This design was run with modified .lib files in place of the original ASAP7 PDK's. Gate delays, capacitances and power were changed (see the excerpt below), so these are not the results of the original ASAP7. The PDK's .lef, .gds and wire RC files are unchanged.

## src/rtl/branch_predict_resolve_pkg.sv

```systemverilog
// ============================================================================
// Package   : bju_pkg
// Purpose   : Shared constants, FSM type and counter helper for branch_predict_resolve.
// Revision  : 1.0 - initial release
// ============================================================================
`default_nettype none

package bju_pkg;

    localparam logic [2:0] F3_BEQ  = 3'b000;
    localparam logic [2:0] F3_BNE  = 3'b001;
    localparam logic [2:0] F3_BLT  = 3'b100;
    localparam logic [2:0] F3_BGE  = 3'b101;
    localparam logic [2:0] F3_BLTU = 3'b110;
    localparam logic [2:0] F3_BGEU = 3'b111;

    localparam logic [1:0] SNT = 2'b00;
    localparam logic [1:0] WNT = 2'b01;
    localparam logic [1:0] WT  = 2'b10;
    localparam logic [1:0] ST  = 2'b11;

    typedef enum logic [0:0] {
        IDLE     = 1'b0,
        FLUSHING = 1'b1
    } bju_state_e;

    function automatic logic [1:0] bht_next(input logic [1:0] cnt, input logic taken);
        if (taken) begin
            return (cnt == ST) ? ST : cnt + 2'd1;
        end
        return (cnt == SNT) ? SNT : cnt - 2'd1;
    endfunction

endpackage

`default_nettype wire

```

## src/rtl/branch_predict_resolve_if.sv

```systemverilog
// ============================================================================
// Interface : branch_predict_resolve_if
// Purpose   : IF/EX pipeline connection of the branch resolution unit.
//             BJU_PERF_CNT_EN adds the performance counter outputs.
// Revision  : 1.0 - initial release
// ============================================================================
`default_nettype none

interface branch_predict_resolve_if #(
    parameter int XLEN = 32
);
    logic [XLEN-1:0] if_pc_i;
    logic            if_pred_taken_o;
    logic            ex_valid_i;
    logic [XLEN-1:0] ex_pc_i;
    logic [XLEN-1:0] ex_branch_target_i;
    logic [XLEN-1:0] ex_jump_target_i;
    logic [2:0]      ex_function3_i;
    logic            ex_branch_i;
    logic            ex_jump_i;
    logic            ex_zero_i;
    logic            ex_sign_bit_i;
    logic            ex_sltu_bit_i;
    logic            ex_pred_taken_i;
    logic            stall_i;
    logic            redirect_o;
    logic [XLEN-1:0] redirect_pc_o;
    logic            flush_o;
`ifdef BJU_PERF_CNT_EN
    logic [31:0]     perf_branches_o;
    logic [31:0]     perf_mispredicts_o;

    modport master (
        output if_pc_i, ex_valid_i, ex_pc_i, ex_branch_target_i, ex_jump_target_i,
               ex_function3_i, ex_branch_i, ex_jump_i, ex_zero_i, ex_sign_bit_i,
               ex_sltu_bit_i, ex_pred_taken_i, stall_i,
        input  if_pred_taken_o, redirect_o, redirect_pc_o, flush_o,
               perf_branches_o, perf_mispredicts_o
    );
    modport slave (
        input  if_pc_i, ex_valid_i, ex_pc_i, ex_branch_target_i, ex_jump_target_i,
               ex_function3_i, ex_branch_i, ex_jump_i, ex_zero_i, ex_sign_bit_i,
               ex_sltu_bit_i, ex_pred_taken_i, stall_i,
        output if_pred_taken_o, redirect_o, redirect_pc_o, flush_o,
               perf_branches_o, perf_mispredicts_o
    );
`else
    modport master (
        output if_pc_i, ex_valid_i, ex_pc_i, ex_branch_target_i, ex_jump_target_i,
               ex_function3_i, ex_branch_i, ex_jump_i, ex_zero_i, ex_sign_bit_i,
               ex_sltu_bit_i, ex_pred_taken_i, stall_i,
        input  if_pred_taken_o, redirect_o, redirect_pc_o, flush_o
    );
    modport slave (
        input  if_pc_i, ex_valid_i, ex_pc_i, ex_branch_target_i, ex_jump_target_i,
               ex_function3_i, ex_branch_i, ex_jump_i, ex_zero_i, ex_sign_bit_i,
               ex_sltu_bit_i, ex_pred_taken_i, stall_i,
        output if_pred_taken_o, redirect_o, redirect_pc_o, flush_o
    );
`endif
endinterface

`default_nettype wire

```

## src/rtl/branch_predict_resolve_bht_2bit.sv

```systemverilog
// ============================================================================
// Module    : bht_2bit
// Purpose   : Untagged array of 2-bit saturating counters, async read, sync update.
// Revision  : 1.0 - initial release
// ============================================================================
`default_nettype none

module bht_2bit
    import bju_pkg::*;
#(
    parameter int BHT_ENTRIES = 64
) (
    input  wire logic                           clk,
    input  wire logic                           rst_n,
    input  wire logic [$clog2(BHT_ENTRIES)-1:0] rd_idx_i,
    output logic      [1:0]                     rd_cnt_o,
    input  wire logic                           wr_en_i,
    input  wire logic [$clog2(BHT_ENTRIES)-1:0] wr_idx_i,
    input  wire logic                           wr_taken_i
);

    logic [1:0] cnt_q [BHT_ENTRIES];

    always_ff @(posedge clk or negedge rst_n) begin
        if (!rst_n) begin
            for (int i = 0; i < BHT_ENTRIES; i++) begin
                cnt_q[i] <= WNT;
            end
        end else if (wr_en_i) begin
            cnt_q[wr_idx_i] <= bht_next(cnt_q[wr_idx_i], wr_taken_i);
        end
    end

    // Read sees the pre-update value when it collides with a write.
    assign rd_cnt_o = cnt_q[rd_idx_i];

endmodule

`default_nettype wire

```

## src/rtl/branch_predict_resolve.sv

```systemverilog
// ============================================================================
// Module    : branch_predict_resolve
// Purpose   : EX-stage branch/jump resolution with bimodal BHT, redirect and flush.
//             Optional macro BJU_PERF_CNT_EN adds branch/mispredict counters.
// Revision  : 1.0 - initial release
// ============================================================================
`default_nettype none

module branch_predict_resolve
    import bju_pkg::*;
#(
    parameter int XLEN         = 32,
    parameter int BHT_ENTRIES  = 64,
    parameter int FLUSH_CYCLES = 2
) (
    input  wire logic               clk,
    input  wire logic               rst_n,
    branch_predict_resolve_if.slave bus
);

    localparam int IDX_W = $clog2(BHT_ENTRIES);
    localparam int CNT_W = $clog2(FLUSH_CYCLES + 1);

    bju_state_e       state_q;
    logic [CNT_W-1:0] cnt_q;
    logic             redirect_q;
    logic [XLEN-1:0]  redirect_pc_q;
    logic             flush_q;

    logic             w_cond;
    logic             w_legal;
    logic             w_taken;
    logic             w_accept;
    logic             w_is_br;
    logic             w_mispred;
    logic             w_need;
    logic [XLEN-1:0]  w_target;
    logic [1:0]       w_rd_cnt;

    always_comb begin
        w_cond  = 1'b0;
        w_legal = 1'b1;
        case (bus.ex_function3_i)
            F3_BEQ:  w_cond = bus.ex_zero_i;
            F3_BNE:  w_cond = ~bus.ex_zero_i;
            F3_BLT:  w_cond = bus.ex_sign_bit_i;
            F3_BGE:  w_cond = ~bus.ex_sign_bit_i;
            F3_BLTU: w_cond = bus.ex_sltu_bit_i;
            F3_BGEU: w_cond = ~bus.ex_sltu_bit_i;
            default: w_legal = 1'b0;
        endcase
    end

    // A set jump bit overrides the branch bit, so "branch" means branch-only.
    assign w_is_br   = bus.ex_branch_i & ~bus.ex_jump_i;
    assign w_taken   = bus.ex_jump_i | (bus.ex_branch_i & w_legal & w_cond);
    assign w_accept  = bus.ex_valid_i & ~bus.stall_i & (state_q == IDLE);
    assign w_mispred = w_is_br & (w_taken != bus.ex_pred_taken_i);
    assign w_need    = w_accept & (bus.ex_jump_i | w_mispred);

    always_comb begin
        w_target = bus.ex_pc_i + XLEN'(4);
        if (bus.ex_jump_i) begin
            w_target = {bus.ex_jump_target_i[XLEN-1:1], 1'b0};
        end else if (w_taken) begin
            w_target = bus.ex_branch_target_i;
        end
    end

    bht_2bit #(
        .BHT_ENTRIES (BHT_ENTRIES)
    ) u_bht (
        .clk        (clk),
        .rst_n      (rst_n),
        .rd_idx_i   (bus.if_pc_i[IDX_W+1:2]),
        .rd_cnt_o   (w_rd_cnt),
        .wr_en_i    (w_accept & w_is_br & w_legal),
        .wr_idx_i   (bus.ex_pc_i[IDX_W+1:2]),
        .wr_taken_i (w_taken)
    );

    always_ff @(posedge clk or negedge rst_n) begin
        if (!rst_n) begin
            state_q       <= IDLE;
            cnt_q         <= '0;
            redirect_q    <= 1'b0;
            redirect_pc_q <= '0;
            flush_q       <= 1'b0;
        end else if (!bus.stall_i) begin
            case (state_q)
                IDLE: begin
                    if (w_need) begin
                        state_q       <= FLUSHING;
                        cnt_q         <= CNT_W'(FLUSH_CYCLES);
                        redirect_q    <= 1'b1;
                        redirect_pc_q <= w_target;
                        flush_q       <= 1'b1;
                    end else begin
                        redirect_q <= 1'b0;
                        flush_q    <= 1'b0;
                    end
                end
                FLUSHING: begin
                    redirect_q <= 1'b0;
                    if (cnt_q == CNT_W'(1)) begin
                        state_q <= IDLE;
                        cnt_q   <= '0;
                        flush_q <= 1'b0;
                    end else begin
                        cnt_q <= cnt_q - CNT_W'(1);
                    end
                end
                default: state_q <= IDLE;
            endcase
        end
    end

    assign bus.if_pred_taken_o = w_rd_cnt[1];
    assign bus.redirect_o      = redirect_q;
    assign bus.redirect_pc_o   = redirect_pc_q;
    assign bus.flush_o         = flush_q;

`ifdef BJU_PERF_CNT_EN
    logic [31:0] perf_br_q;
    logic [31:0] perf_mp_q;

    always_ff @(posedge clk or negedge rst_n) begin
        if (!rst_n) begin
            perf_br_q <= '0;
            perf_mp_q <= '0;
        end else begin
            if (w_accept && w_is_br && (perf_br_q != '1)) begin
                perf_br_q <= perf_br_q + 32'd1;
            end
            if (w_accept && w_mispred && (perf_mp_q != '1)) begin
                perf_mp_q <= perf_mp_q + 32'd1;
            end
        end
    end

    assign bus.perf_branches_o    = perf_br_q;
    assign bus.perf_mispredicts_o = perf_mp_q;
`endif

endmodule

`default_nettype wire
```

## src/flat_wrapper.sv

```systemverilog
// flat-port wrapper written by rule: the top's interface ports become plain ports
module branch_predict_resolve_flat import bju_pkg::*;
#(
    parameter int XLEN         = 32,
    parameter int BHT_ENTRIES  = 64,
    parameter int FLUSH_CYCLES = 2
)
  (clk, rst_n, bus_if_pc_i, bus_ex_valid_i, bus_ex_pc_i, bus_ex_branch_target_i, bus_ex_jump_target_i, bus_ex_function3_i, bus_ex_branch_i, bus_ex_jump_i, bus_ex_zero_i, bus_ex_sign_bit_i, bus_ex_sltu_bit_i, bus_ex_pred_taken_i, bus_stall_i, bus_if_pred_taken_o, bus_redirect_o, bus_redirect_pc_o, bus_flush_o);
  branch_predict_resolve_if #(.XLEN(XLEN)) bus_i ();
  input  wire logic clk;
  input  wire logic rst_n;
  input wire logic [$bits(bus_i.if_pc_i)-1:0] bus_if_pc_i;
  input wire logic [$bits(bus_i.ex_valid_i)-1:0] bus_ex_valid_i;
  input wire logic [$bits(bus_i.ex_pc_i)-1:0] bus_ex_pc_i;
  input wire logic [$bits(bus_i.ex_branch_target_i)-1:0] bus_ex_branch_target_i;
  input wire logic [$bits(bus_i.ex_jump_target_i)-1:0] bus_ex_jump_target_i;
  input wire logic [$bits(bus_i.ex_function3_i)-1:0] bus_ex_function3_i;
  input wire logic [$bits(bus_i.ex_branch_i)-1:0] bus_ex_branch_i;
  input wire logic [$bits(bus_i.ex_jump_i)-1:0] bus_ex_jump_i;
  input wire logic [$bits(bus_i.ex_zero_i)-1:0] bus_ex_zero_i;
  input wire logic [$bits(bus_i.ex_sign_bit_i)-1:0] bus_ex_sign_bit_i;
  input wire logic [$bits(bus_i.ex_sltu_bit_i)-1:0] bus_ex_sltu_bit_i;
  input wire logic [$bits(bus_i.ex_pred_taken_i)-1:0] bus_ex_pred_taken_i;
  input wire logic [$bits(bus_i.stall_i)-1:0] bus_stall_i;
  output wire logic [$bits(bus_i.if_pred_taken_o)-1:0] bus_if_pred_taken_o;
  output wire logic [$bits(bus_i.redirect_o)-1:0] bus_redirect_o;
  output wire logic [$bits(bus_i.redirect_pc_o)-1:0] bus_redirect_pc_o;
  output wire logic [$bits(bus_i.flush_o)-1:0] bus_flush_o;
  assign bus_i.if_pc_i = bus_if_pc_i;
  assign bus_i.ex_valid_i = bus_ex_valid_i;
  assign bus_i.ex_pc_i = bus_ex_pc_i;
  assign bus_i.ex_branch_target_i = bus_ex_branch_target_i;
  assign bus_i.ex_jump_target_i = bus_ex_jump_target_i;
  assign bus_i.ex_function3_i = bus_ex_function3_i;
  assign bus_i.ex_branch_i = bus_ex_branch_i;
  assign bus_i.ex_jump_i = bus_ex_jump_i;
  assign bus_i.ex_zero_i = bus_ex_zero_i;
  assign bus_i.ex_sign_bit_i = bus_ex_sign_bit_i;
  assign bus_i.ex_sltu_bit_i = bus_ex_sltu_bit_i;
  assign bus_i.ex_pred_taken_i = bus_ex_pred_taken_i;
  assign bus_i.stall_i = bus_stall_i;
  assign bus_if_pred_taken_o = bus_i.if_pred_taken_o;
  assign bus_redirect_o = bus_i.redirect_o;
  assign bus_redirect_pc_o = bus_i.redirect_pc_o;
  assign bus_flush_o = bus_i.flush_o;
  branch_predict_resolve #(.XLEN(XLEN), .BHT_ENTRIES(BHT_ENTRIES), .FLUSH_CYCLES(FLUSH_CYCLES)) u_core (.clk(clk), .rst_n(rst_n), .bus(bus_i));
endmodule
```

## config.mk

```make
export PLATFORM = asap7
export DESIGN_NAME = branch_predict_resolve_flat
export DESIGN_NICKNAME = d
export VERILOG_FILES = /design/src/rtl/branch_predict_resolve_pkg.sv /design/src/rtl/branch_predict_resolve_if.sv /design/src/rtl/branch_predict_resolve_bht_2bit.sv /design/src/rtl/branch_predict_resolve.sv /design/src/flat_wrapper.sv
export SDC_FILE = /design/constraint.sdc
export NUM_CORES = 1
export LEC_CHECK = 0
export ABC_CLOCK_PERIOD_IN_PS = 1210
export BUFFER_PORTS_ARGS = -buffer_cell BUFx2_ASAP7_75t_R
export CORE_ASPECT_RATIO = 1.1
export CORE_MARGIN = 0.75
export CORE_UTILIZATION = 33
export CORNER = TC
export DETAILED_ROUTE_END_ITERATION = 8
export GPL_TIMING_DRIVEN = 1
export MAX_ROUTING_LAYER = M5
export PLACE_DENSITY = 0.61
export SYNTH_ARGS = -nofsm -noshare
export SYNTH_HDL_FRONTEND = slang
export SYNTH_HIERARCHICAL = 1
export SYNTH_MINIMUM_KEEP_SIZE = 0
export SYNTH_SLANG_ARGS = --single-unit
export TC_NLDM_LIB_FILES = /design/modified/asap7sc7p5t_AO_RVT_TT_nldm_211120.lib /design/modified/asap7sc7p5t_INVBUF_RVT_TT_nldm_220122.lib /design/modified/asap7sc7p5t_OA_RVT_TT_nldm_211120.lib /design/modified/asap7sc7p5t_SIMPLE_RVT_TT_nldm_211120.lib /design/modified/asap7sc7p5t_SEQ_RVT_TT_nldm_220123.lib
```

## constraint.sdc

```tcl
# times in ps, capacitances in fF
create_clock -name clk -period 1210 [get_ports clk]
set_input_delay 181.5 -clock clk [delete_from_list [all_inputs] [get_ports clk]]
set_output_delay 181.5 -clock clk [all_outputs]
set_load 3 [all_outputs]
```

## asap7_excerpts/config.mk

```make
# From asap7/config.mk (excerpt)
# The design's config.mk overrides what is set with ?=.
export DONT_USE_CELLS          = *x1p*_ASAP7* *xp*_ASAP7*
export DONT_USE_CELLS          += SDF* ICG*
export MIN_ROUTING_LAYER       ?= M2
export MIN_CLK_ROUTING_LAYER   ?= M4
export MAX_ROUTING_LAYER       ?= M7
```

## asap7_excerpts/tech.lef

```lef
# From asap7/lef/asap7_tech_1x_201209.lef (excerpt)
LAYER M1
  TYPE ROUTING ;
  DIRECTION VERTICAL ;
  PITCH 0.036 ;
  WIDTH 0.018 ;
END M1
LAYER M2
  TYPE ROUTING ;
  DIRECTION HORIZONTAL ;
  WIDTH 0.018 ;
  PITCH 0.045 0.036 ;
END M2
LAYER M3
  TYPE ROUTING ;
  DIRECTION VERTICAL ;
  PITCH 0.036 ;
  WIDTH 0.018 ;
END M3
LAYER M4
  TYPE ROUTING ;
  DIRECTION HORIZONTAL ;
  PITCH 0.048 ;
  WIDTH 0.024 ;
END M4
LAYER M5
  TYPE ROUTING ;
  DIRECTION VERTICAL ;
  PITCH 0.048 ;
  WIDTH 0.024 ;
END M5
LAYER M6
  TYPE ROUTING ;
  DIRECTION HORIZONTAL ;
  PITCH 0.064 ;
  WIDTH 0.032 ;
END M6
LAYER M7
  TYPE ROUTING ;
  DIRECTION VERTICAL ;
  PITCH 0.064 ;
  WIDTH 0.032 ;
  TYPE ROUTING ;
  DIRECTION VERTICAL ;
END M7
# From asap7/lef/asap7sc7p5t_28_R_1x_220121a.lef (excerpt)
SITE asap7sc7p5t
  CLASS CORE ;
  SIZE 0.054 BY 0.270 ;
END asap7sc7p5t
```

## asap7_excerpts/setRC.tcl

```tcl
# From asap7/setRC.tcl (excerpt)
# kohm/um and fF/um, for estimates until the routed wires are extracted.
set_layer_rc -layer M2 -resistance 4.62311E-02 -capacitance 1.84542E-01
set_layer_rc -layer M3 -resistance 3.63251E-02 -capacitance 1.53955E-01
set_layer_rc -layer M4 -resistance 2.03083E-02 -capacitance 1.89434E-01
set_layer_rc -layer M5 -resistance 1.93005E-02 -capacitance 1.71593E-01
set_layer_rc -layer M6 -resistance 1.18619E-02 -capacitance 1.76146E-01
set_layer_rc -layer M7 -resistance 1.25311E-02 -capacitance 1.47030E-01
set_wire_rc -signal -resistance 3.23151E-02 -capacitance 1.73323E-01
set_wire_rc -clock -resistance 5.13971E-02 -capacitance 1.44549E-01
```

## asap7_excerpts/modified/cells.lib

```liberty
/* Modified .lib (not the original ASAP7 values) */
/* An excerpt, not the whole library; the values are the modified ones that the flow read. It holds,
   for a selection of cell families, the type with the most instances after synthesis. It also
   covers part of the worst setup path after layout. Some of that path's arcs have their delay
   table, with only the index points near the path's slews and loads. Where several tables fit an
   arc's edges, the slowest sets its delay; tables that set no delay on this path are left out. The
   other tables are samples, cut to their first index points. All files have the units and
   conditions of the first. Other cells, attributes and tables are omitted. */
/* /design/modified/asap7sc7p5t_AO_RVT_TT_nldm_211120.lib (modified) */
library (asap7sc7p5t_AO_RVT_TT_nldm_211120) {
  delay_model : table_lookup;
  capacitive_load_unit (1,ff);
  leakage_power_unit : "1pW";
  time_unit : "1ps";
  voltage_unit : "1V";
  input_threshold_pct_fall : 50;
  input_threshold_pct_rise : 50;
  nom_voltage : 0.7;
  output_threshold_pct_fall : 50;
  output_threshold_pct_rise : 50;
  slew_lower_threshold_pct_fall : 10;
  slew_lower_threshold_pct_rise : 10;
  slew_upper_threshold_pct_fall : 90;
  slew_upper_threshold_pct_rise : 90;
  lu_table_template (delay_template_7x7_x1) {
    variable_1 : input_net_transition;
    variable_2 : total_output_net_capacitance;
  }
  cell (AO21x1_ASAP7_75t_R) {
    area : 0.08748;
    leakage_power () {
      value : 77.6531;
    }
    pin (Y) {
      direction : output;
      function : "(A1 * A2) + (B)";
      timing () {
        related_pin : "B";
        timing_sense : positive_unate;
        timing_type : combinational;
        when : "(!A1 * A2)";
        cell_fall (delay_template_7x7_x1) {
          index_1 ("10, 20, 40");
          index_2 ("0.72, 1.44, 2.88");
          values ( \
            "22.7202, 25.8632, 31.2846", \
            "25.3559, 28.4781, 33.9084", \
            "29.81, 33.0374, 38.556" \
          );
        }
      }
    }
    pin (A1) {
      direction : input;
      capacitance : 0.522663;
      rise_capacitance : 0.522663;
      fall_capacitance : 0.51463;
    }
    pin (A2) {
      direction : input;
      capacitance : 0.535819;
      rise_capacitance : 0.535819;
      fall_capacitance : 0.535433;
    }
    pin (B) {
      direction : input;
      capacitance : 0.536493;
      rise_capacitance : 0.530639;
      fall_capacitance : 0.536493;
    }
  }
}
/* /design/modified/asap7sc7p5t_INVBUF_RVT_TT_nldm_220122.lib (modified) */
library (asap7sc7p5t_INVBUF_RVT_TT_nldm_211120) {
  lu_table_template (delay_template_7x7_x1) {
    variable_1 : input_net_transition;
    variable_2 : total_output_net_capacitance;
  }
  cell (BUFx2_ASAP7_75t_R) {
    area : 0.0729;
    leakage_power () {
      value : 55.9347;
    }
    pin (Y) {
      direction : output;
      function : "A";
      timing () {
        related_pin : "A";
        timing_sense : positive_unate;
        timing_type : combinational;
        cell_rise (delay_template_7x7_x1) {
          index_1 ("5, 10");
          index_2 ("11.52, 23.04, 46.08");
          values ( \
            "47.2662, 75.6064, 132.154", \
            "49.4616, 77.7706, 134.325" \
          );
        }
        cell_fall (delay_template_7x7_x1) {
          index_1 ("5, 10, 20");
          index_2 ("1.44, 2.88, 5.76");
          values ( \
            "22.9016, 26.6819, 33.2078", \
            "24.9913, 28.7986, 35.3252", \
            "29.5545, 33.2557, 39.6992" \
          );
        }
      }
    }
    pin (A) {
      direction : input;
      capacitance : 0.65182;
      rise_capacitance : 0.65182;
      fall_capacitance : 0.651761;
    }
  }
  cell (INVx1_ASAP7_75t_R) {
    area : 0.04374;
    leakage_power () {
      value : 22.5099;
    }
    pin (Y) {
      direction : output;
      function : "!A";
      timing () {
        related_pin : "A";
        timing_sense : negative_unate;
        timing_type : combinational;
        cell_fall (delay_template_7x7_x1) {
          index_1 ("40, 80, 160");
          index_2 ("11.52, 23.04, 46.08");
          values ( \
            "92.8231, 156.962, 285.763", \
            "117.703, 181.923, 310.559", \
            "159.384, 232.669, 361.407" \
          );
        }
      }
    }
    pin (A) {
      direction : input;
      capacitance : 0.681921;
      rise_capacitance : 0.681921;
      fall_capacitance : 0.681612;
    }
  }
}
/* /design/modified/asap7sc7p5t_OA_RVT_TT_nldm_211120.lib (modified) */
library (asap7sc7p5t_OA_RVT_TT_nldm_211120) {
  lu_table_template (delay_template_7x7_x1) {
    variable_1 : input_net_transition;
    variable_2 : total_output_net_capacitance;
  }
  power_lut_template (power_template_7x7_x1) {
    variable_1 : input_transition_time;
    variable_2 : total_output_net_capacitance;
  }
  cell (OA211x2_ASAP7_75t_R) {
    area : 0.11664;
    pin (Y) {
      direction : output;
      function : "(A1 * B * C) + (A2 * B * C)";
      timing () {
        related_pin : "B";
        timing_sense : positive_unate;
        timing_type : combinational;
        when : "(A1 * A2 * C)";
        cell_fall (delay_template_7x7_x1) {
          index_1 ("10, 20, 40, 80");
          index_2 ("1.44, 2.88");
          values ( \
            "39.7822, 44.1483", \
            "43.3467, 47.6917", \
            "51.546, 55.8336", \
            "66.5902, 70.9967" \
          );
        }
      }
      timing () {
        related_pin : "C";
        timing_sense : positive_unate;
        timing_type : combinational;
        when : "(A1 * A2 * B)";
        cell_fall (delay_template_7x7_x1) {
          index_1 ("160, 320");
          index_2 ("1.44, 2.88");
          values ( \
            "93.4189, 98.3829", \
            "127.894, 133.8" \
          );
        }
      }
    }
    pin (A1) {
      direction : input;
      capacitance : 0.449045;
      rise_capacitance : 0.444473;
      fall_capacitance : 0.449045;
    }
    pin (A2) {
      direction : input;
      capacitance : 0.475555;
      rise_capacitance : 0.475319;
      fall_capacitance : 0.475555;
    }
    pin (B) {
      direction : input;
      capacitance : 0.362307;
      rise_capacitance : 0.362307;
      fall_capacitance : 0.356545;
    }
    pin (C) {
      direction : input;
      capacitance : 0.372098;
      rise_capacitance : 0.372098;
      fall_capacitance : 0.364188;
    }
  }
  cell (OA21x2_ASAP7_75t_R) {
    area : 0.10206;
    leakage_power () {
      value : 80.0199;
    }
    pin (Y) {
      direction : output;
      function : "(A1 * B) + (A2 * B)";
      internal_power () {
        related_pin : "B";
        when : "(!A1 * A2)";
        rise_power (power_template_7x7_x1) {
          index_1 ("5, 10, 20");
          index_2 ("1.44, 2.88");
          values ( \
            "0.111561, 0.116952", \
            "0.109182, 0.114411", \
            "0.106495, 0.108915" \
          );
        }
      }
    }
    pin (A1) {
      direction : input;
      capacitance : 0.510309;
      rise_capacitance : 0.503373;
      fall_capacitance : 0.510309;
    }
    pin (A2) {
      direction : input;
      capacitance : 0.5381;
      rise_capacitance : 0.53721;
      fall_capacitance : 0.5381;
    }
    pin (B) {
      direction : input;
      capacitance : 0.526842;
      rise_capacitance : 0.526842;
      fall_capacitance : 0.519902;
    }
  }
}
/* /design/modified/asap7sc7p5t_SIMPLE_RVT_TT_nldm_211120.lib (modified) */
library (asap7sc7p5t_SIMPLE_RVT_TT_nldm_211120) {
  lu_table_template (delay_template_7x7_x1) {
    variable_1 : input_net_transition;
    variable_2 : total_output_net_capacitance;
  }
  power_lut_template (power_template_7x7_x1) {
    variable_1 : input_transition_time;
    variable_2 : total_output_net_capacitance;
  }
  cell (AND2x2_ASAP7_75t_R) {
    area : 0.08748;
    leakage_power () {
      value : 52.4251;
    }
    pin (Y) {
      direction : output;
      function : "(A * B)";
      timing () {
        related_pin : "A";
        timing_sense : positive_unate;
        timing_type : combinational;
        cell_rise (delay_template_7x7_x1) {
          index_1 ("5, 10");
          index_2 ("1.44, 2.88, 5.76");
          values ( \
            "34.3378, 40.6696, 51.6707", \
            "36.4782, 42.791, 53.8344" \
          );
        }
      }
    }
    pin (A) {
      direction : input;
      capacitance : 0.463993;
      rise_capacitance : 0.463993;
      fall_capacitance : 0.451299;
    }
    pin (B) {
      direction : input;
      capacitance : 0.505269;
      rise_capacitance : 0.504984;
      fall_capacitance : 0.505269;
    }
  }
  cell (MAJx3_ASAP7_75t_R) {
    area : 0.1458;
    leakage_power () {
      value : 141.247;
    }
    pin (Y) {
      direction : output;
      function : "(A * B) + (A * C) + (B * C)";
      timing () {
        related_pin : "A";
        timing_sense : positive_unate;
        timing_type : combinational;
        cell_rise (delay_template_7x7_x1) {
          index_1 ("5, 10");
          index_2 ("1.44, 2.88, 5.76");
          values ( \
            "31.5965, 35.6362, 42.2745", \
            "33.5322, 37.5673, 44.2002" \
          );
        }
      }
    }
    pin (A) {
      direction : input;
      capacitance : 0.644779;
      rise_capacitance : 0.644779;
      fall_capacitance : 0.644424;
    }
    pin (B) {
      direction : input;
      capacitance : 1.21913;
      rise_capacitance : 1.20856;
      fall_capacitance : 1.21913;
    }
    pin (C) {
      direction : input;
      capacitance : 1.03521;
      rise_capacitance : 1.03521;
      fall_capacitance : 1.03371;
    }
  }
  cell (NAND2x1_ASAP7_75t_R) {
    area : 0.08748;
    leakage_power () {
      value : 58.3907;
    }
    pin (Y) {
      direction : output;
      function : "(!A) + (!B)";
      timing () {
        related_pin : "A";
        timing_sense : negative_unate;
        timing_type : combinational;
        cell_rise (delay_template_7x7_x1) {
          index_1 ("5, 10");
          index_2 ("0.72, 1.44, 2.88");
          values ( \
            "17.4335, 22.4134, 32.1263", \
            "20.3154, 25.4587, 35.1392" \
          );
        }
      }
      internal_power () {
        related_pin : "B";
        rise_power (power_template_7x7_x1) {
          index_1 ("5, 10, 20");
          index_2 ("0.72, 1.44");
          values ( \
            "0.162872, 0.169351", \
            "0.156464, 0.16154", \
            "0.150126, 0.153988" \
          );
        }
      }
    }
    pin (A) {
      direction : input;
      capacitance : 0.960478;
      rise_capacitance : 0.960478;
      fall_capacitance : 0.925352;
    }
    pin (B) {
      direction : input;
      capacitance : 0.960621;
      rise_capacitance : 0.959178;
      fall_capacitance : 0.960621;
    }
  }
  cell (NOR2x1_ASAP7_75t_R) {
    area : 0.08748;
    leakage_power () {
      value : 28.722;
    }
    pin (Y) {
      direction : output;
      function : "(!A * !B)";
      timing () {
        related_pin : "A";
        timing_sense : negative_unate;
        timing_type : combinational;
        cell_rise (delay_template_7x7_x1) {
          index_1 ("5, 10");
          index_2 ("0.72, 1.44, 2.88");
          values ( \
            "12.155, 15.8294, 23.068", \
            "14.1242, 17.8276, 25.1039" \
          );
        }
      }
    }
    pin (A) {
      direction : input;
      capacitance : 0.951292;
      rise_capacitance : 0.915556;
      fall_capacitance : 0.951292;
    }
    pin (B) {
      direction : input;
      capacitance : 0.966321;
      rise_capacitance : 0.966321;
      fall_capacitance : 0.963974;
    }
  }
  cell (OR3x1_ASAP7_75t_R) {
    area : 0.08748;
    leakage_power () {
      value : 72.1141;
    }
    pin (Y) {
      direction : output;
      function : "(A) + (B) + (C)";
      timing () {
        related_pin : "B";
        timing_sense : positive_unate;
        timing_type : combinational;
        cell_fall (delay_template_7x7_x1) {
          index_1 ("10, 20");
          index_2 ("0.72, 1.44, 2.88");
          values ( \
            "43.713, 49.199, 58.2838", \
            "47.3781, 52.8664, 61.946" \
          );
        }
      }
    }
    pin (A) {
      direction : input;
      capacitance : 0.627;
      rise_capacitance : 0.627;
      fall_capacitance : 0.624777;
    }
    pin (B) {
      direction : input;
      capacitance : 0.586246;
      rise_capacitance : 0.574248;
      fall_capacitance : 0.586246;
    }
    pin (C) {
      direction : input;
      capacitance : 0.586549;
      rise_capacitance : 0.573431;
      fall_capacitance : 0.586549;
    }
  }
  cell (TIEHIx1_ASAP7_75t_R) {
    area : 0.04374;
    leakage_power () {
      value : 0.587478;
    }
    pin (H) {
      direction : output;
      function : "1";
    }
  }
  cell (XNOR2x2_ASAP7_75t_R) {
    area : 0.16038;
    leakage_power () {
      value : 172.672;
    }
    pin (Y) {
      direction : output;
      function : "(A * B) + (!A * !B)";
      timing () {
        related_pin : "A";
        timing_sense : positive_unate;
        timing_type : combinational;
        when : "B";
        cell_rise (delay_template_7x7_x1) {
          index_1 ("5, 10");
          index_2 ("1.44, 2.88");
          values ( \
            "34.6334, 40.4782", \
            "36.4594, 42.3035" \
          );
        }
      }
    }
    pin (A) {
      direction : input;
      capacitance : 1.14773;
      rise_capacitance : 1.1427;
      fall_capacitance : 1.14773;
    }
    pin (B) {
      direction : input;
      capacitance : 1.10961;
      rise_capacitance : 1.10961;
      fall_capacitance : 0.986209;
    }
  }
}
/* /design/modified/asap7sc7p5t_SEQ_RVT_TT_nldm_220123.lib (modified) */
library (asap7sc7p5t_SEQ_RVT_TT_nldm_220123) {
  lu_table_template (delay_template_7x7) {
    variable_1 : input_net_transition;
    variable_2 : total_output_net_capacitance;
  }
  power_lut_template (passive_power_template_7x1) {
    variable_1 : input_transition_time;
  }
  cell (DFFASRHQNx1_ASAP7_75t_R) {
    area : 0.37908;
    leakage_power () {
      value : 173.133;
    }
    pin (QN) {
      direction : output;
      function : "IQN";
      timing () {
        related_pin : "CLK";
        timing_sense : non_unate;
        timing_type : rising_edge;
        cell_rise (delay_template_7x7) {
          index_1 ("5, 10, 20");
          index_2 ("0.72, 1.44");
          values ( \
            "66.6718, 73.4144", \
            "68.9139, 75.6543", \
            "73.2759, 80.0388" \
          );
        }
      }
    }
    pin (CLK) {
      direction : input;
      capacitance : 0.439754;
      rise_capacitance : 0.439754;
      fall_capacitance : 0.438041;
      internal_power () {
        when : "(!D * !RESETN * !SETN * !QN)";
        rise_power (passive_power_template_7x1) {
          index_1 ("5, 10");
          values ( \
            "0.272354, 0.26939" \
          );
        }
      }
    }
    pin (D) {
      direction : input;
      capacitance : 0.533595;
      rise_capacitance : 0.533595;
      fall_capacitance : 0.530817;
    }
    pin (RESETN) {
      direction : input;
      capacitance : 0.7028;
      rise_capacitance : 0.7028;
      fall_capacitance : 0.700458;
    }
    pin (SETN) {
      direction : input;
      capacitance : 1.02548;
      rise_capacitance : 1.02338;
      fall_capacitance : 1.02548;
    }
    ff (IQN,IQNN) {
      clear : "!SETN";
      clocked_on : "CLK";
      next_state : "!D";
      preset : "!RESETN";
    }
  }
}
```

The following results are with the modified .lib, not the original.
# == After elaboration in Yosys (flattened, before gate mapping) ==
# Cells that the tools add are included.
# W data, S select, Z words.
# word_totals
register_bits,165
word_cells,141
out_inout_bits,35
# classes
n_eq_ne,10
order_cmp,3
add_sub_neg,4
n_mux,29
reduce_logical,7
n_bitwise,19
# op_table
cell,count
$bwmux W128,1
$mux W32,2
$add A32 B3 Y32 const B,1
$bmux W2 S6,2
$mux W2,12
$ge A7 B7 Y1 const B,2
$not A6 Y7,2
$demux W2 S6,1
$eq A3 B3 Y1 const B,4
$and A1 B1 Y1,9
$lt A7 B1 Y1 const B,1
$mux W1,6
$not A1 Y1,6
$pmux W1 S2,3
$pmux W1 S6,1
$reduce_or A6 Y1,1
$pmux W2 S2,1
$reduce_and A2 Y1,2
$sub A2 B1 Y2 const B,2
$eq A3 B1 Y1 const B,1
$logic_not A3 Y1,1
$reduce_and A3 Y1,1
$add A2 B1 Y2 const B,1
$eq A2 B1 Y1 const B,1
other kinds (7),8

# == Longest topological paths before layout ==
# logic_depth
ltp_word,12
ltp_mapped,11
mapped_depth_nobuf,9

# == Modules after synthesis ==
# The synthesis kept the hierarchy.
# by_module_without_submodules
mod,area_per_inst_um2,cells_per_inst,seq_area_each_um2,n_inst
bht_2bit,134.311,1098,48.522,1
branch_predict_resolve,43.084,327,14.026,1

# == Worst setup path after synthesis ==
# OpenSTA, ideal clock, no wires.
# synth_timing
path_type,input -> output
from,input port bus_if_pc_i[3]
to,output port bus_if_pred_taken_o
slack_ps,504.9
cell_stages,9
required_ps,1028.5
t_arrival_ps,523.6
n_path_buf,3
cell_sequence,BUFx2 > BUFx2 > BUFx2 > OA211x2 > OR3x1 > OA211x2 > AO21x1 > OA21x2 > AO21x1
# synth_between
elab_chain_cells,4
# synth_lines
item,line,text
"start, declared",flat_wrapper.sv:12,input wire logic [$bits(bus_i.if_pc_i)-1:0] bus_if_pc_i;
$not A6 Y7 (not written as such),branch_predict_resolve_bht_2bit.sv:35,assign rd_cnt_o = cnt_q[rd_idx_i];
$bmux W2 S6,branch_predict_resolve_bht_2bit.sv:35,
$mux W2 (not written as such) (2 in series),branch_predict_resolve_bht_2bit.sv:35,
"end, declared",flat_wrapper.sv:25,output wire logic [$bits(bus_i.if_pred_taken_o)-1:0] bus_if_pred_taken_o;
# Every way passes these cells. The select of a mux whose other input is x is not followed.

# == Worst setup path after layout ==
# layout_timing
from,input port bus_if_pc_i[2]
to,output port bus_if_pred_taken_o
# The elaborated chain is that of the path after synthesis.

# == Use of the excerpt's cells after synthesis ==
# synth_cells_by_type
lib_cell,count,total_area_um2
NAND2x1,206,18.021
DFFASRHQNx1,165,62.548
INVx1,150,6.561
AO21x1,140,12.247
OA21x2,137,13.982
OA211x2,127,14.813
AND2x2,97,8.486
BUFx2,85,6.196
NOR2x1,63,5.511
OR3x1,25,2.187
XNOR2x2,10,1.604
MAJx3,2,0.292
TIEHIx1,2,0.087
other types (29),216,24.859
total,1425,177.395

# == Cell delays on the worst setup path of the routed design ==
# Loads are pin plus wire capacitance. Wire resistance can move a delay away from a plain table lookup.
# layout_path_start
path_type,input -> output
input_arrival_ps,181.5
# layout_path_arcs
lib_cell,arc,edges,input_wire_delay_ps,input_slew_ps,load_fF,arc_delay_ps,t_out_ps
BUFx2,A -> Y,rise -> rise,0.1,0.3,14.11,50.1,231.7
INVx1,A -> Y,rise -> fall,3.9,86.6,12.52,125.2,360.8
OA211x2,C -> Y,fall -> fall,3.9,175.2,0.71,94.1,458.9
OR3x1,B -> Y,fall -> fall,0.1,19.7,1.71,54.3,513.2
OA211x2,B -> Y,fall -> fall,0.4,30.1,0.94,46.0,559.6
OR3x1,B -> Y,fall -> fall,0.1,15.5,0.45,43.7,603.4
OA211x2,B -> Y,fall -> fall,0.0,15.2,0.68,39.3,642.7
AO21x1,B -> Y,fall -> fall,0.1,13.8,1.39,26.5,669.3
BUFx2,A -> Y,fall -> fall,0.3,14.8,3.09,31.3,700.9
# layout_path_end
t_arrival_ps,701.2
required_ps,1028.5
slack_ps,327.3

The following results are with the modified .lib, not the original.
==> flow_metrics.tcl <==
set metrics [dict create \
    tns_ps 0 \
    diodes 0 \
    die_w_um 23.02 \
    worst_path_max_delay_cell "INVx1" \
    tightest_slew_ps 250.9 \
    drc 0 \
    multi_input_area_um2 89.96 \
    synthesis.area_um2 168.2 \
    yosysWarnings 34 \
    fill_cells 2496 \
    slew_violations 0 \
    cp_slowest_stage_delay_ps 125 \
    viasPerCell 7.450 \
    finalCriticalPeriod_ps 882.7 \
    outcome "finished, final reports clean" \
    max_clock_freq_ghz 1.133 \
    grt_use_total 0.1163 \
    final_cell_mix "182 x NAND2x1, 165 x DFFASRHQNx1, 165 x TIEHIx1" \
    final_layout_size_suffix_gt1_frac 0.3969 \
    dpl.hpwl_um 2877 \
    worstPathRequired_ps 1029 \
    synth_cells 1330 \
    first_pass_iters 4 \
    max-slew-margin-rel 0.2159 \
    critPathTopFamily "buffers and inverters" \
    period_share 0.7295 \
    total_leakage_power_nw 78.04 \
    register_area_um2 62.55 \
    cts_tree "built" \
    path_cells "BUFx2 > INVx1 > OA211x2 > OR3x1 > OA211x2 > OR3x1 > OA211x2 > AO21x1 > BUFx2" \
    setup_viol 0 \
    final_area_um2 191.4 \
    power_mw 0.4872 \
    worstSetupPathType "input pin to output pin" \
    critPathMaxFanout 17 \
    rows 87 \
    end_kind "output pin" \
    hold_viol 0 \
    core-area_um2 504.8 \
    antenna_left 0 \
    vias 13142 \
    grt_overflow 0 \
    cts_buffers 17 \
    hold_buffers 0 \
    drv_cap 0 \
    ctsResizeCount 0 \
    cts_root_buffer "BUFx8" \
    drt_iter0_markers 328 \
    hp-class "flop to flop" \
    syn_avg_cell_area_um2 0.1264 \
    clk_latency_ps 111 \
    fin_nets 1718 \
    gp_congestion 0.5962 \
    cp-start-kind "input pin" \
    cp_data_arrival_time_ps 701 \
    layout_commonest_cell "NAND2x1" \
    clock-sinks 165 \
    syn2layout_area_growth_pct 13.82 \
    irDropWorstVdd_uv 1639 \
    drt-total-wl_um 4381 \
    io_pins 176 \
    numPortBuffers 148 \
    crit_buf_inv 3 \
    p_per_area_nw_per_um2 2546 \
    start_util 0.3331 \
    die_y_um 25.17 \
    path_common_cell "OA211x2" \
    wl_per_cell_um 2.484 \
    rsz0062_at_grt "no" \
    grt_pass1_wl_um 6517 \
    placed_area_um2 184.4 \
    cts_buffer_depth 2 \
    clk_pin_slew_ps 17 \
    grt_max_degree 72 \
    h-tree-depth 4 \
    fin_skew_ps 9.701 \
    grt_pass1_vias 11323 \
    dieArea_um2 579.6 \
    postCtsSetupBuffers 0 \
]
-- area by class of cell --
type                       count  share of cell area
timing repair buffer         171             0.06772
tie                          165             0.03771
multi-input combinational    906              0.4700
clock buffer                  20             0.02910
tap                          174             0.02651
clock inverter                12            0.007466
sequential                   165              0.3268
inverter                     151             0.03466
-- power by group --
group	total [mW]	leakage, nW	switching, mW	internal (mW)
combinational	0.139	57.2	0.0832	0.0556
sequential	0.164	16.7	0.0102	0.154
clock	0.184	4.08	0.0775	0.106
total	0.487	78.0	0.171	0.316
-- worst reg2reg max path, delay by kind of cell (launching register included) --
family,cells,stage delay [ps]
simple gates,6,438
buf+inv,2,116
flops,1,106
compound gates,1,29
-- worst paths after layout --
path / from / endpoint / slack (ps) / depth (start not counted)
max: bus_if_pc_i[2] / bus_if_pred_taken_o / 327 / 9
min: u_core/bus.redirect_pc_o[4] / u_core/bus.redirect_pc_o[4] / 73 / 1
max reg2reg: u_core/state_q / u_core/u_bht/cnt_q[20] / 512 / 9
min reg2reg: u_core/bus.redirect_pc_o[4] / u_core/bus.redirect_pc_o[4] / 73 / 1
max in group asynchronous: rst_n / u_core/u_bht/cnt_q[56] / 851 / 2
min in group asynchronous: rst_n / u_core/bus.redirect_pc_o[19] / 75 / 1
-- layer usage --
layer,wire length [µm],track usage,vias to the layer above,part of all wire
M7,0,-,-,0
M6,0,-,0,0
M5,51,0.01500,0,0.012
M4,445,0.02510,48,0.10
M3,2114,0.1771,830,0.48
M2,1769,0.2192,7478,0.40
M1,-,-,4786,-
-- metrics by stage --
step	instances	hold WS, ps	utilization	setup slack [ps]
finish	1764	72.75	0.3791	327.3
global route	1764	69.59	0.3791	315.2
CTS	1764	73.24	0.3791	331.5
detailed placement	1732	73.67	0.3652	330.1
global placement	1732	72.90	0.3652	331.6
floorplan	1493	70.70	-	544.4
-- flip-flops by register name, summed over array words and instances, names as in the netlist --
register / count
u_core/u_bht/cnt_q: 128
u_core/bus.redirect_pc_o: 32
u_core/cnt_q: 2
u_core/bus.flush_o: 1
u_core/bus.redirect_o: 1
u_core/state_q: 1
(Power assumes the default switching activity.)
